**config.mk**
```make
export PLATFORM = asap7
export DESIGN_NAME = karatsuba_arbiter
export DESIGN_NICKNAME = d
export VERILOG_FILES = /design/src/rtl/karatsuba_arbiter.sv
export SDC_FILE = /design/constraint.sdc
export NUM_CORES = 1
export LEC_CHECK = 0
export BUFFER_PORTS_ARGS = -buffer_cell BUFx2_ASAP7_75t_R
export CAP_MARGIN = 20
export CORE_MARGIN = 2.5
export CORE_UTILIZATION = 44
export CORNER = TC
export DETAILED_ROUTE_END_ITERATION = 6
export HOLD_SLACK_MARGIN = 3.0
export MAX_ROUTING_LAYER = M5
export PLACE_DENSITY_LB_ADDON = 0.1
export REMOVE_ABC_BUFFERS = 1
export SLEW_MARGIN = 40
export SYNTH_ARGS = -nofsm -noshare
export SYNTH_HDL_FRONTEND = slang
export SYNTH_SLANG_ARGS = --single-unit
```
**constraint.sdc**
```tcl
# times in ps, capacitances in fF
create_clock -name clk -period 750 [get_ports clk]
set_clock_uncertainty 15 [all_clocks]
set_input_delay 150 -clock clk [delete_from_list [all_inputs] [get_ports clk]]
set_output_delay 150 -clock clk [all_outputs]
set_load 3 [all_outputs]
```
**src/rtl/karatsuba_arbiter.sv**
```systemverilog
// karatsuba_arbiter: round-robin sharing of one external multiplier between N_REQ requesters
module karatsuba_arbiter #(
  parameter int N_REQ   = 4,
  parameter int DATA_W  = 32,
  parameter int MUL_LAT = 3
) (
  input  logic                    clk,
  input  logic                    rst,
  input  logic [N_REQ-1:0]        req_valid,
  output logic [N_REQ-1:0]        req_ready,
  input  logic [N_REQ*DATA_W-1:0] req_a,
  input  logic [N_REQ*DATA_W-1:0] req_b,
  output logic [N_REQ-1:0]        rsp_valid,
  input  logic [N_REQ-1:0]        rsp_ready,
  output logic [2*DATA_W-1:0]     rsp_data,
  output logic [DATA_W-1:0]       mul_a,
  output logic [DATA_W-1:0]       mul_b,
  input  logic [2*DATA_W-1:0]     mul_p,
  output logic                    busy
);
  localparam int IW = (N_REQ > 1) ? $clog2(N_REQ) : 1;
  localparam int CW = $clog2(MUL_LAT + 1);
  typedef enum logic [1:0] {IDLE, WAIT, RESP} state_t;
  state_t              state_q, state_d;
  logic [CW-1:0]       cnt_q, cnt_d;
  logic [IW-1:0]       ptr_q, ptr_d, gnt_q, gnt_d, pick, idx;
  logic                found;
  logic [DATA_W-1:0]   mul_a_q, mul_a_d, mul_b_q, mul_b_d;
  logic [2*DATA_W-1:0] rsp_data_q, rsp_data_d;
  // first valid requester after the last one served
  always_comb begin
    pick  = ptr_q;
    idx   = ptr_q;
    found = 1'b0;
    for (int k = 1; k <= N_REQ; k++) begin
      idx = IW'((int'(ptr_q) + k) % N_REQ);
      if (!found && req_valid[idx]) begin
        pick  = idx;
        found = 1'b1;
      end
    end
  end
  always_comb begin
    state_d    = state_q;
    cnt_d      = cnt_q;
    ptr_d      = ptr_q;
    gnt_d      = gnt_q;
    mul_a_d    = mul_a_q;
    mul_b_d    = mul_b_q;
    rsp_data_d = rsp_data_q;
    case (state_q)
      IDLE: if (found) begin
        state_d = WAIT;
        gnt_d   = pick;
        cnt_d   = CW'(MUL_LAT);
        mul_a_d = req_a[int'(pick)*DATA_W +: DATA_W];
        mul_b_d = req_b[int'(pick)*DATA_W +: DATA_W];
      end
      WAIT: begin
        cnt_d = cnt_q - CW'(1);
        if (cnt_q == CW'(1)) begin
          state_d    = RESP;
          rsp_data_d = mul_p;
        end
      end
      RESP: if (rsp_ready[gnt_q]) begin
        state_d = IDLE;
        ptr_d   = gnt_q;
      end
      default: state_d = IDLE;
    endcase
  end
  always_ff @(posedge clk or posedge rst) begin
    if (rst) begin
      state_q    <= IDLE;
      cnt_q      <= '0;
      ptr_q      <= IW'(N_REQ - 1);
      gnt_q      <= '0;
      mul_a_q    <= '0;
      mul_b_q    <= '0;
      rsp_data_q <= '0;
    end else begin
      state_q    <= state_d;
      cnt_q      <= cnt_d;
      ptr_q      <= ptr_d;
      gnt_q      <= gnt_d;
      mul_a_q    <= mul_a_d;
      mul_b_q    <= mul_b_d;
      rsp_data_q <= rsp_data_d;
    end
  end
  assign req_ready = (state_q == IDLE && found && !rst) ? (N_REQ'(1) << pick) : '0;
  assign rsp_valid = (state_q == RESP) ? (N_REQ'(1) << gnt_q) : '0;
  assign rsp_data  = rsp_data_q;
  assign mul_a     = mul_a_q;
  assign mul_b     = mul_b_q;
  assign busy      = state_q != IDLE;
endmodule

```
==> results of run 1 <==
## sequential cells by signal, summed over array words and instances (netlist names)
signal and count:
mul_b 32, state_q 2, mul_a 32, ptr_q 2, cnt_q 2, rsp_data 64
gnt_q 2
## worst reg2reg max path: stages, from the launching register on
cell and delay (ps):
DFFASRHQNx1_ASAP7_75t_R 85, AND2x2_ASAP7_75t_R 35, AO21x2_ASAP7_75t_R 27, AO221x2_ASAP7_75t_R 67, BUFx3_ASAP7_75t_R 76, AND2x2_ASAP7_75t_R 87, OA21x2_ASAP7_75t_R 24, AO221x1_ASAP7_75t_R 30
## worst max path at each step
stage	from	end	slack (ps)
2_1_floorplan	req_valid[1]	req_ready[0]	-120
3_3_place_gp	req_valid[1]	req_ready[2]	225
3_5_place_dp	req_valid[1]	req_ready[2]	225
4_1_cts	ptr_q[1]$_DFFE_PP1P_	req_ready[2]	211
5_1_grt	ptr_q[1]$_DFFE_PP1P_	req_ready[0]	199
6_report	ptr_q[1]$_DFFE_PP1P_	req_ready[2]	212
## logic make-up (layout without fill, tap and decap cells)
family / Yosys count / count (layout) / share of synthesized area
other: 1 / 136 / 0.000370
flip-flops: 136 / 136 / 0.436
buffers and inverters: 206 / 654 / 0.100
AND/OR/NAND/NOR: 284 / 284 / 0.211
AO/OA/AOI/OAI: 276 / 276 / 0.252
## cells in the mapped netlist, types with 2 or more instances
library cell             instances  area, sq um
OR3x1_ASAP7_75t_R                3        0.262
BUFx4f_ASAP7_75t_R               6        0.700
BUFx2_ASAP7_75t_R               51         3.72
NAND2x1_ASAP7_75t_R             67         5.86
BUFx6f_ASAP7_75t_R               6        0.875
OA21x2_ASAP7_75t_R              97         9.90
AND3x1_ASAP7_75t_R              12         1.05
AND2x2_ASAP7_75t_R             195         17.1
OR4x1_ASAP7_75t_R                2        0.204
AOI21x1_ASAP7_75t_R              4        0.467
INVx1_ASAP7_75t_R              140         6.12
NOR2x1_ASAP7_75t_R               2        0.175
OAI21x1_ASAP7_75t_R              2        0.233
DFFASRHQNx1_ASAP7_75t_R        136         51.6
AO21x1_ASAP7_75t_R             104         9.10
AO221x1_ASAP7_75t_R             63         9.19
## through the flow
stage | setup TNS, ps | std cells | area [sq um] | power (mW)
after floorplan | -2847 | 973 | 118 | 1.10
after global placement | 0 | 1567 | 157 | 1.28
after detailed placement | 0 | 1569 | 158 | 1.29
after CTS | 0 | 1600 | 163 | 1.50
after global routing | 0 | 1604 | 164 | 1.56
final | 0 | 1604 | 164 | 1.50
## routing by layer
metal	wire length (microns)	vias up	global-route usage
M7	0	-	-
M6	0	0	-
M5	473	0	0.0711
M4	881	258	0.0936
M3	1550	909	0.165
M2	1350	5385	0.214
M1	-	3952	-
## power by group through the flow
stage               Combinational [mW]  Clock [mW]  Sequential [mW]
floorplan                        0.674           0            0.430
global placement                 0.843           0            0.433
detailed placement               0.857           0            0.434
CTS                              0.859       0.209            0.430
global route                     0.912       0.216            0.435
finish                           0.867       0.208            0.429
## layout make-up
class	count	area share
Sequential cell	136	0.314
Tap cell	118	0.0209
Tie cell	136	0.0362
Clock buffer	19	0.0228
Clock inverter	12	0.00931
Multi-Input combinational cell	560	0.333
Inverter	141	0.0379
Timing Repair Buffer	482	0.226
==> results.md, run 1 <==
* Run status: finished clean
* Max_slew headroom at 0.388
* Post-synthesis async set-or-reset flop share at 1.00
* Time the final worst path needs with I/O delays and setup at 538 ps
* Final critical-path share of the clock period at 0.717
* Antenna Cells at 0
* Fin nets at 1804
* Sequential share of power at 0.285
* Root buffer cell: BUFx4_ASAP7_75t_R
* Final estimated routing congestion in global placement at 0.616
* Count of buffer and inverter cells on the critical path at 2
* Clock sink count at 136
* Wirelength, routed at 4.26 mm
* Detailed-route via count at 10504
* Total count of max-transition violations in the final report at 0
* Detail-routed via count per cell at 6.55
* Count of cells along the worst register-to-register path at 7
* Post-detailed-route wirelength per cell at 2.65 microns
* Kind of start point of the critical path: flop
* Minimum setup slack after placement at 225 ps
* Dominant register cell in the synthesized netlist: DFFASRHQNx1_ASAP7_75t_R
* Avg Inst Size Synth at 0.131 sq um
* Maxcap violations at 0
* Final global-route overflow total at 0
* Router iterations before antenna repair at 4
* Path category of the worst min-delay check: reg2reg
* Destination of the worst register-to-register timing path: mul_a[22]$_DFFE_PP0P_
* Power Density at 9150 nW/um^2
* Total routing usage reported by global routing at 0.140
* Kind of cell with the highest combined delay on the critical path: flip-flops
* Switching power total at 590 uW
* LEAKAGE at 122 nW
* Peak per-stage delay on the critical path at 85 ps
* Die area at 458 sq um
* Violation count after the first detailed-routing iteration at 279
* Horiz. Die Dim at 21.4 microns
* Via count of the first global-routing pass at 9674
* FF-to-FF Start: ptr_q[1]$_DFFE_PP1P_
* Destination of the worst hold path: cnt_q[1]$_DFFE_PP0P_
* Cell-by-cell listing of the critical path: AND2x2 -> AO21x2 -> AOI221x1 -> BUFx3 -> AND3x1 -> BUFx2
* Number of post-CTS setup repair buffers at 0
* H-tree levels at 4
* Post-Syn Area at 118 sq um
* Pin count of the biggest net entering global routing at 97
* Worst Hold Slack at 49.6 ps
* Die Ht at 21.4 microns
* Commonest cells after routing, fill and taps aside: BUFx2_ASAP7_75t_R (466), AND2x2_ASAP7_75t_R (195), INVx1_ASAP7_75t_R (139), DFFASRHQNx1_ASAP7_75t_R (136), TIEHIx1_ASAP7_75t_R (136)
* Initial standard-cell utilization of the core at 0.455
* Antenna Nets Post-Route at 0
* Final core utilization at 0.633
* Core outline area at 260 sq um
* Area of the multi-input gates at 54.8 sq um
* Post-CTS clock slew at the launch and capture registers of the worst setup and hold paths at 16 ps
* Number of warnings reported in the yosys synthesis log at 1
* R2r setup slk at 297 ps
* Clock network fraction of design power at 0.138
* Switching part of the total at 0.392
* Unrepaired setup endpoints after global routing: false
* CTS resizes at 0
* Cell internal pwr at 914 uW
* First-pass GRT wire length at 6.02 mm
* HPWL after detailed placement at 3.43 mm
* Count of unique library cells instantiated by Yosys at 29
* Category of the critical setup timing path: reg2out
* Skew-Pair Late Insertion Delay at 87 ps
* Actual slew at the worst max-slew pin at 196 ps
* FF+latch area at 51.6 sq um
* CTS Hold Buffers Added at 0
* CP required at 585 ps
* Clock buffer count from CTS at 17
* Worst Path Arrival at 373 ps
* Total of endpoints with negative setup slack in the final report at 0
* Sequential element share of the synthesized area at 0.436
* Worst hold path stage count at 1
* Share of cells above drive strength 1 at 0.546
* Critical Path Stages at 6
* Maximum resistive drop on vdd at 4.33 mV
* Setup WS post-layout at 212 ps
* Fmax at 1860 MHz
* Worst Path Max Fanout at 33
* I/O pin count at 467
* Max clock buf depth at 2
* Synth Instances at 903
* Crit path max-delay cell type: DFFASRHQNx1_ASAP7_75t_R
* Fillers at 1526
* Most common cell after layout, fill and taps aside: BUFx2_ASAP7_75t_R
* Total count of hold-check failures in the final report at 0
* Number of remaining DRC errors at 0
* Synth Register Bits at 136
* Total of buffers placed on input and output ports at 466
* CP Capture Type: output port
* Gate power share at 0.577
* Worst Hold Launch: cnt_q[1]$_DFFE_PP0P_
* Clock tree from TritonCTS: done
* Core Rows at 59
* Synthesis-to-layout area growth at 39.0%
Note: power is estimated with default switching activity, not from simulation.
==> run 2, diff against run 1 <==
==> constraint.sdc (replaced) <==
# times in ps, capacitances in fF
create_clock -name clk -period 490 [get_ports clk]
set_clock_uncertainty 15 [all_clocks]
set_input_delay 98 -clock clk [delete_from_list [all_inputs] [get_ports clk]]
set_output_delay 98 -clock clk [all_outputs]
set_load 3 [all_outputs]
==> run 2 against run 1 <==
Flip-flop and latch count unchanged; clock power is 51% higher; core utilization down 0.084 points; highest routed layer unchanged; worst hold slack worse by 38 ps; count of clock-buffer cells in the layout is 2 lower; largest cell class unchanged; routed wire length fell by 0.23%.
==> results.md, run 2 (synthesis gave the netlist of run 1 again) <==
* Run status: finished clean
* Root buffer cell: BUFx4_ASAP7_75t_R
* Clock tree from TritonCTS: done
* Kind of start point of the critical path: flop
* Horiz. Die Dim at 21.4 microns
* Sequential share of power at 0.289
* Via count of the first global-routing pass at 9580
* Final core utilization at 0.632
* Clock buffer count from CTS at 17
* Clock network fraction of design power at 0.139
* Die Ht at 21.4 microns
* Time the final worst path needs with I/O delays and setup at 473 ps
* Maximum resistive drop on vdd at 6.01 mV
* Max clock buf depth at 2
* Tot Pwr at 2.27 mW
* Final global-route overflow total at 0
* Number of post-CTS setup repair buffers at 0
* H-tree levels at 4
* Initial standard-cell utilization of the core at 0.455
* Category of the critical setup timing path: reg2out
* Switching part of the total at 0.399
* Final sum of negative setup slack at 0 ps
* Cell internal pwr at 1.37 mW
* Path category of the worst min-delay check: in2async
* HPWL after detailed placement at 3.45 mm
* Final cell count without fillers at 1606
* Post-CTS clock slew at the launch and capture registers of the worst setup and hold paths at 17 ps
* Skew-Pair Late Insertion Delay at 83 ps
* Gate power share at 0.572
* Pin count of the biggest net entering global routing at 77
* Count of cells along the worst register-to-register path at 5
* Synthesis-to-layout area growth at 38.9%
* I/O pin count at 467
* Antenna Cells at 0
* Maxcap violations at 0
* Total count of hold-check failures in the final report at 0
* CP required at 377 ps
* Fin nets at 1806
* Total of buffers placed on input and output ports at 466
* Detailed-route via count at 10401
* Share of cells above drive strength 1 at 0.547
* CTS Hold Buffers Added at 0
* Power Density at 13800 nW/um^2
* Worst Path Max Fanout at 21
* Core outline area at 260 sq um
* CP Capture Type: output port
* Critical Path Start: ptr_q[1]$_DFFE_PP1P_
* FF-to-FF Start: ptr_q[1]$_DFFE_PP1P_
* Core Rows at 59
* Actual slew at the worst max-slew pin at 178 ps
* Router iterations before antenna repair at 4
* Commonest cells after routing, fill and taps aside: BUFx2_ASAP7_75t_R (466), AND2x2_ASAP7_75t_R (195), INVx1_ASAP7_75t_R (139), DFFASRHQNx1_ASAP7_75t_R (136), TIEHIx1_ASAP7_75t_R (136)
* Number of remaining DRC errors at 0
* Detail-routed via count per cell at 6.48
* Violation count after the first detailed-routing iteration at 295
* Antenna Nets Post-Route at 0
* Worst Path Arrival at 360 ps
* Final estimated routing congestion in global placement at 0.626
* First-pass GRT wire length at 5.97 mm
* LEAKAGE at 120 nW
* Switching power total at 905 uW
* Post-detailed-route wirelength per cell at 2.64 microns
* Fmax at 2110 MHz
* Unrepaired setup endpoints after global routing: false
* Clock sink count at 136
* Max_slew headroom at 0.444
* Final critical-path share of the clock period at 0.965
* Wirelength, routed at 4.25 mm
* Total routing usage reported by global routing at 0.140
* CTS resizes at 0
* Number of flip-flops under the largest register name at 64
* Total of endpoints with negative setup slack in the final report at 0
* Most common cell after layout, fill and taps aside: BUFx2_ASAP7_75t_R
* Die area at 458 sq um
* Total count of max-transition violations in the final report at 0
* Number of placed instances with taps included at 1571
[run 2: cell count changes in the layout (fill, tap and decap cells not counted)]
cell and change:
BUFx10_ASAP7_75t_R +1, CKINVDCx6p67_ASAP7_75t_R +1, BUFx6f_ASAP7_75t_R +2, INVx8_ASAP7_75t_R +1
INVx6_ASAP7_75t_R +3, INVx3_ASAP7_75t_R -1, BUFx8_ASAP7_75t_R -1, INVx4_ASAP7_75t_R +1
BUFx24_ASAP7_75t_R -2, CKINVDCx5p33_ASAP7_75t_R -1, INVx5_ASAP7_75t_R -2
[run 2: worst max-delay path, cell delays in order, from the launching register on]
cell and delay [ps]:
DFFASRHQNx1_ASAP7_75t_R 85, AND2x2_ASAP7_75t_R 35, AO21x2_ASAP7_75t_R 28, AO221x2_ASAP7_75t_R 62, AND3x1_ASAP7_75t_R 32, BUFx2_ASAP7_75t_R 24
[run 2: routing by layer]
layer  routed length (microns)  track usage  share of wire
M7                           0            -              0
M6                           0            -              0
M5                         479       0.0722           0.11
M4                         880       0.0958           0.21
M3                        1550        0.167           0.37
M2                        1330        0.208           0.31
[run 2: worst paths after layout]
check,end,slack [ps]
setup reg to reg,mul_b[1]$_DFFE_PP0P_,93
setup / recovery,req_ready[3],17
hold / removal,rsp_data[28]$_DFFE_PP0P_,12
max in group asynchronous,rsp_data[26]$_DFFE_PP0P_,299
min in group clk,rsp_data[10]$_DFFE_PP0P_,20
hold reg to reg,cnt_q[1]$_DFFE_PP0P_,50
[run 2: metrics by stage]
stage | setup WS, ps | area [sq um] | hold slack (ps)
after floorplan | -276 | 118 | 45.8
after global placement | 83.3 | 158 | 48.7
after detailed placement | 80.6 | 158 | 49.3
after CTS | 16.2 | 163 | 12.5
after global routing | 4.38 | 164 | 9.18
final | 17.1 | 164 | 11.8
[run 2: area by class of cell]
type / instances / area [sq um]
fillers: 1562 / 95.6
tie cells: 136 / 5.95
flip-flops and latches: 136 / 51.6
well taps: 118 / 3.44
clock buffers: 17 / 3.37
inverters: 141 / 6.23
repair buffers: 484 / 36.9
clock inverters: 14 / 1.87
multi-input cells: 560 / 54.8
[run 2: power by group through the flow]
stage | combinational, mW | sequential (mW) | clock, mW
3_3_place_gp | 1.30 | 0.662 | 0
3_5_place_dp | 1.30 | 0.665 | 0
2_1_floorplan | 1.03 | 0.658 | 0
4_1_cts | 1.31 | 0.658 | 0.318
6_report | 1.30 | 0.656 | 0.315
5_1_grt | 1.37 | 0.666 | 0.328
==> run 3, diff against run 2 <==
--- a/config.mk
+++ b/config.mk
@@ -15,6 +15,7 @@
 export MAX_ROUTING_LAYER = M5
 export PLACE_DENSITY_LB_ADDON = 0.1
 export REMOVE_ABC_BUFFERS = 1
+export SETUP_SLACK_MARGIN = 30.0
 export SLEW_MARGIN = 40
 export SYNTH_ARGS = -nofsm -noshare
 export SYNTH_HDL_FRONTEND = slang
==> run 3 against run 2 <==
Critical path depth grew 1; flip-flop and latch count did not move; die area unchanged; largest power group unchanged.
==> results.md, run 3 (synthesis gave the netlist of run 1 again) <==
* DRT M2 WL at 1.36 mm
* Run status: finished clean
* Number of placed instances with taps included at 1571
* Clock tree from TritonCTS: done
* Maximum resistive drop on vdd at 5.93 mV
* Antenna Cells at 0
* Routed length on M4 at 905 microns
* Horiz. Die Dim at 21.4 microns
* First-pass GRT wire length at 5.98 mm
* Antenna Nets Post-Route at 0
* R2r setup slk at 85 ps
* Category of the critical setup timing path: reg2out
* Final critical-path share of the clock period at 0.921
* Tot Pwr at 2.30 mW
* Commonest cells after routing, fill and taps aside: BUFx2_ASAP7_75t_R (464), AND2x2_ASAP7_75t_R (195), INVx1_ASAP7_75t_R (139), DFFASRHQNx1_ASAP7_75t_R (136), TIEHIx1_ASAP7_75t_R (136)
* Total of endpoints with negative setup slack in the final report at 0
* Fin nets at 1819
* Number of flip-flops under the largest register name at 64
* Uppermost metal layer occupied by signal nets: M5
* Max clock buf depth at 2
* Post-CTS clock slew at the launch and capture registers of the worst setup and hold paths at 17 ps
* Number of remaining DRC errors at 0
* CP required at 377 ps
* Die area at 458 sq um
* Unrepaired setup endpoints after global routing: true
* Die Ht at 21.4 microns
* Worst Path Max Fanout at 5
* Worst Path Arrival at 338 ps
* Sum of M3 wire segment lengths after detailed routing at 1.59 mm
* Core Rows at 59
* CTS Hold Buffers Added at 0
* Root buffer cell: BUFx4_ASAP7_75t_R
* Via count of the first global-routing pass at 9586
* Detail-routed via count per cell at 6.52
* Pin count of the biggest net entering global routing at 77
* Total count of hold-check failures in the final report at 0
* Final sum of negative setup slack at 0 ps
* HPWL after detailed placement at 3.45 mm
* Actual slew at the worst max-slew pin at 178 ps
* LEAKAGE at 122 nW
* Synthesis-to-layout area growth at 40.1%
* Initial standard-cell utilization of the core at 0.455
* Clock sink count at 136
* Total routing usage reported by global routing at 0.140
* Final estimated routing congestion in global placement at 0.626
* Max_slew headroom at 0.443
* Wirelength, routed at 4.34 mm
* I/O pin count at 467
* Core outline area at 260 sq um
* Router iterations before antenna repair at 4
* Detailed-route via count at 10549
* Total count of max-transition violations in the final report at 0
* Post-detailed-route wirelength per cell at 2.68 microns
* Final global-route overflow total at 0
* Skew-Pair Late Insertion Delay at 83 ps
* H-tree levels at 4
* Most common cell after layout, fill and taps aside: BUFx2_ASAP7_75t_R
* Final cell count without fillers at 1619
* Path category of the worst min-delay check: in2async
* Power Density at 13900 nW/um^2
* Share of cells above drive strength 1 at 0.551
* Kind of start point of the critical path: flop
* CP Capture Type: output port
* Violation count after the first detailed-routing iteration at 311
* Clock buffer count from CTS at 17
* Maxcap violations at 0
* Total of buffers placed on input and output ports at 466
* Time the final worst path needs with I/O delays and setup at 451 ps
* Fmax at 2220 MHz
-- run 3: cell types whose count changed in the layout (fill, tap and decap cells not counted) --
cell                 delta
BUFx2_ASAP7_75t_R       -2
BUFx3_ASAP7_75t_R      +13
AND5x1_ASAP7_75t_R      -1
AND5x2_ASAP7_75t_R      +1
BUFx6f_ASAP7_75t_R      +1
AO221x1_ASAP7_75t_R     +1
-- run 3: final timing paths --
kind                                      start                        to  depth (start not counted)
max                        ptr_q[1]$_DFFE_PP1P_              req_ready[1]                          6
min                                         rst  rsp_data[28]$_DFFE_PP0P_                          2
max reg2reg                ptr_q[1]$_DFFE_PP1P_     mul_a[27]$_DFFE_PP0P_                          8
min reg2reg                cnt_q[1]$_DFFE_PP0P_      cnt_q[1]$_DFFE_PP0P_                          1
max in group asynchronous                   rst  rsp_data[26]$_DFFE_PP0P_                          5
min in group clk                      mul_p[10]  rsp_data[10]$_DFFE_PP0P_                          2
-- run 3: worst max-delay path, stage by stage, from the launching register on --
cell                     delay [ps]
DFFASRHQNx1_ASAP7_75t_R          74
BUFx3_ASAP7_75t_R                29
AND3x1_ASAP7_75t_R               25
OR3x1_ASAP7_75t_R                22
AND5x2_ASAP7_75t_R               51
AND3x1_ASAP7_75t_R               28
BUFx3_ASAP7_75t_R                22
-- run 3: where the power goes --
| part | total [mW] | switching [mW] | internal [mW] | leakage [nW] |
|---|---|---|---|---|
| clock network | 0.315 | 0.155 | 0.160 | 6.83 |
| logic | 1.33 | 0.671 | 0.658 | 90.5 |
| registers | 0.655 | 0.0892 | 0.566 | 24.2 |
-- run 3: per-stage QoR --
step	utilization	worst slack (ps)	cell area, sq um	hold WS [ps]
3_5_place_dp	0.607	80.6	158	49.3
4_1_cts	0.629	30.9	163	12.5
3_3_place_gp	0.607	83.3	158	48.7
2_1_floorplan	-	-276	118	45.8
6_report	0.637	38.9	166	11.5
5_1_grt	0.637	26.7	166	9.21
-- run 3: per-layer routing --
layer | track usage | vias up
M1 | - | 3986
M2 | 0.208 | 5360
M3 | 0.167 | 950
M4 | 0.0960 | 253
M5 | 0.0722 | 0
M6 | - | 0
M7 | - | -
-- run 3: final cells by class --
cell class,instances,area [sq um]
tap,118,3.44
fill,1572,94.2
inverter,141,6.23
sequential,136,51.6
clock buffer,17,3.37
timing repair buffer,496,38.1
multi-input combinational,561,55.1
clock inverter,14,1.87
tie,136,5.95
-- run 3: repair_timing --
| action | 4_1_cts | 5_1_grt |
|---|---|---|
| resized for setup | 1 | 2 |
| setup buffers | 4 | 8 |
| gates cloned | 0 | 1 |
| pin swaps | 0 | 1 |
| setup endpoints to repair | 4 | 4 |
| endpoints found under the hold margin | 0 | 0 |
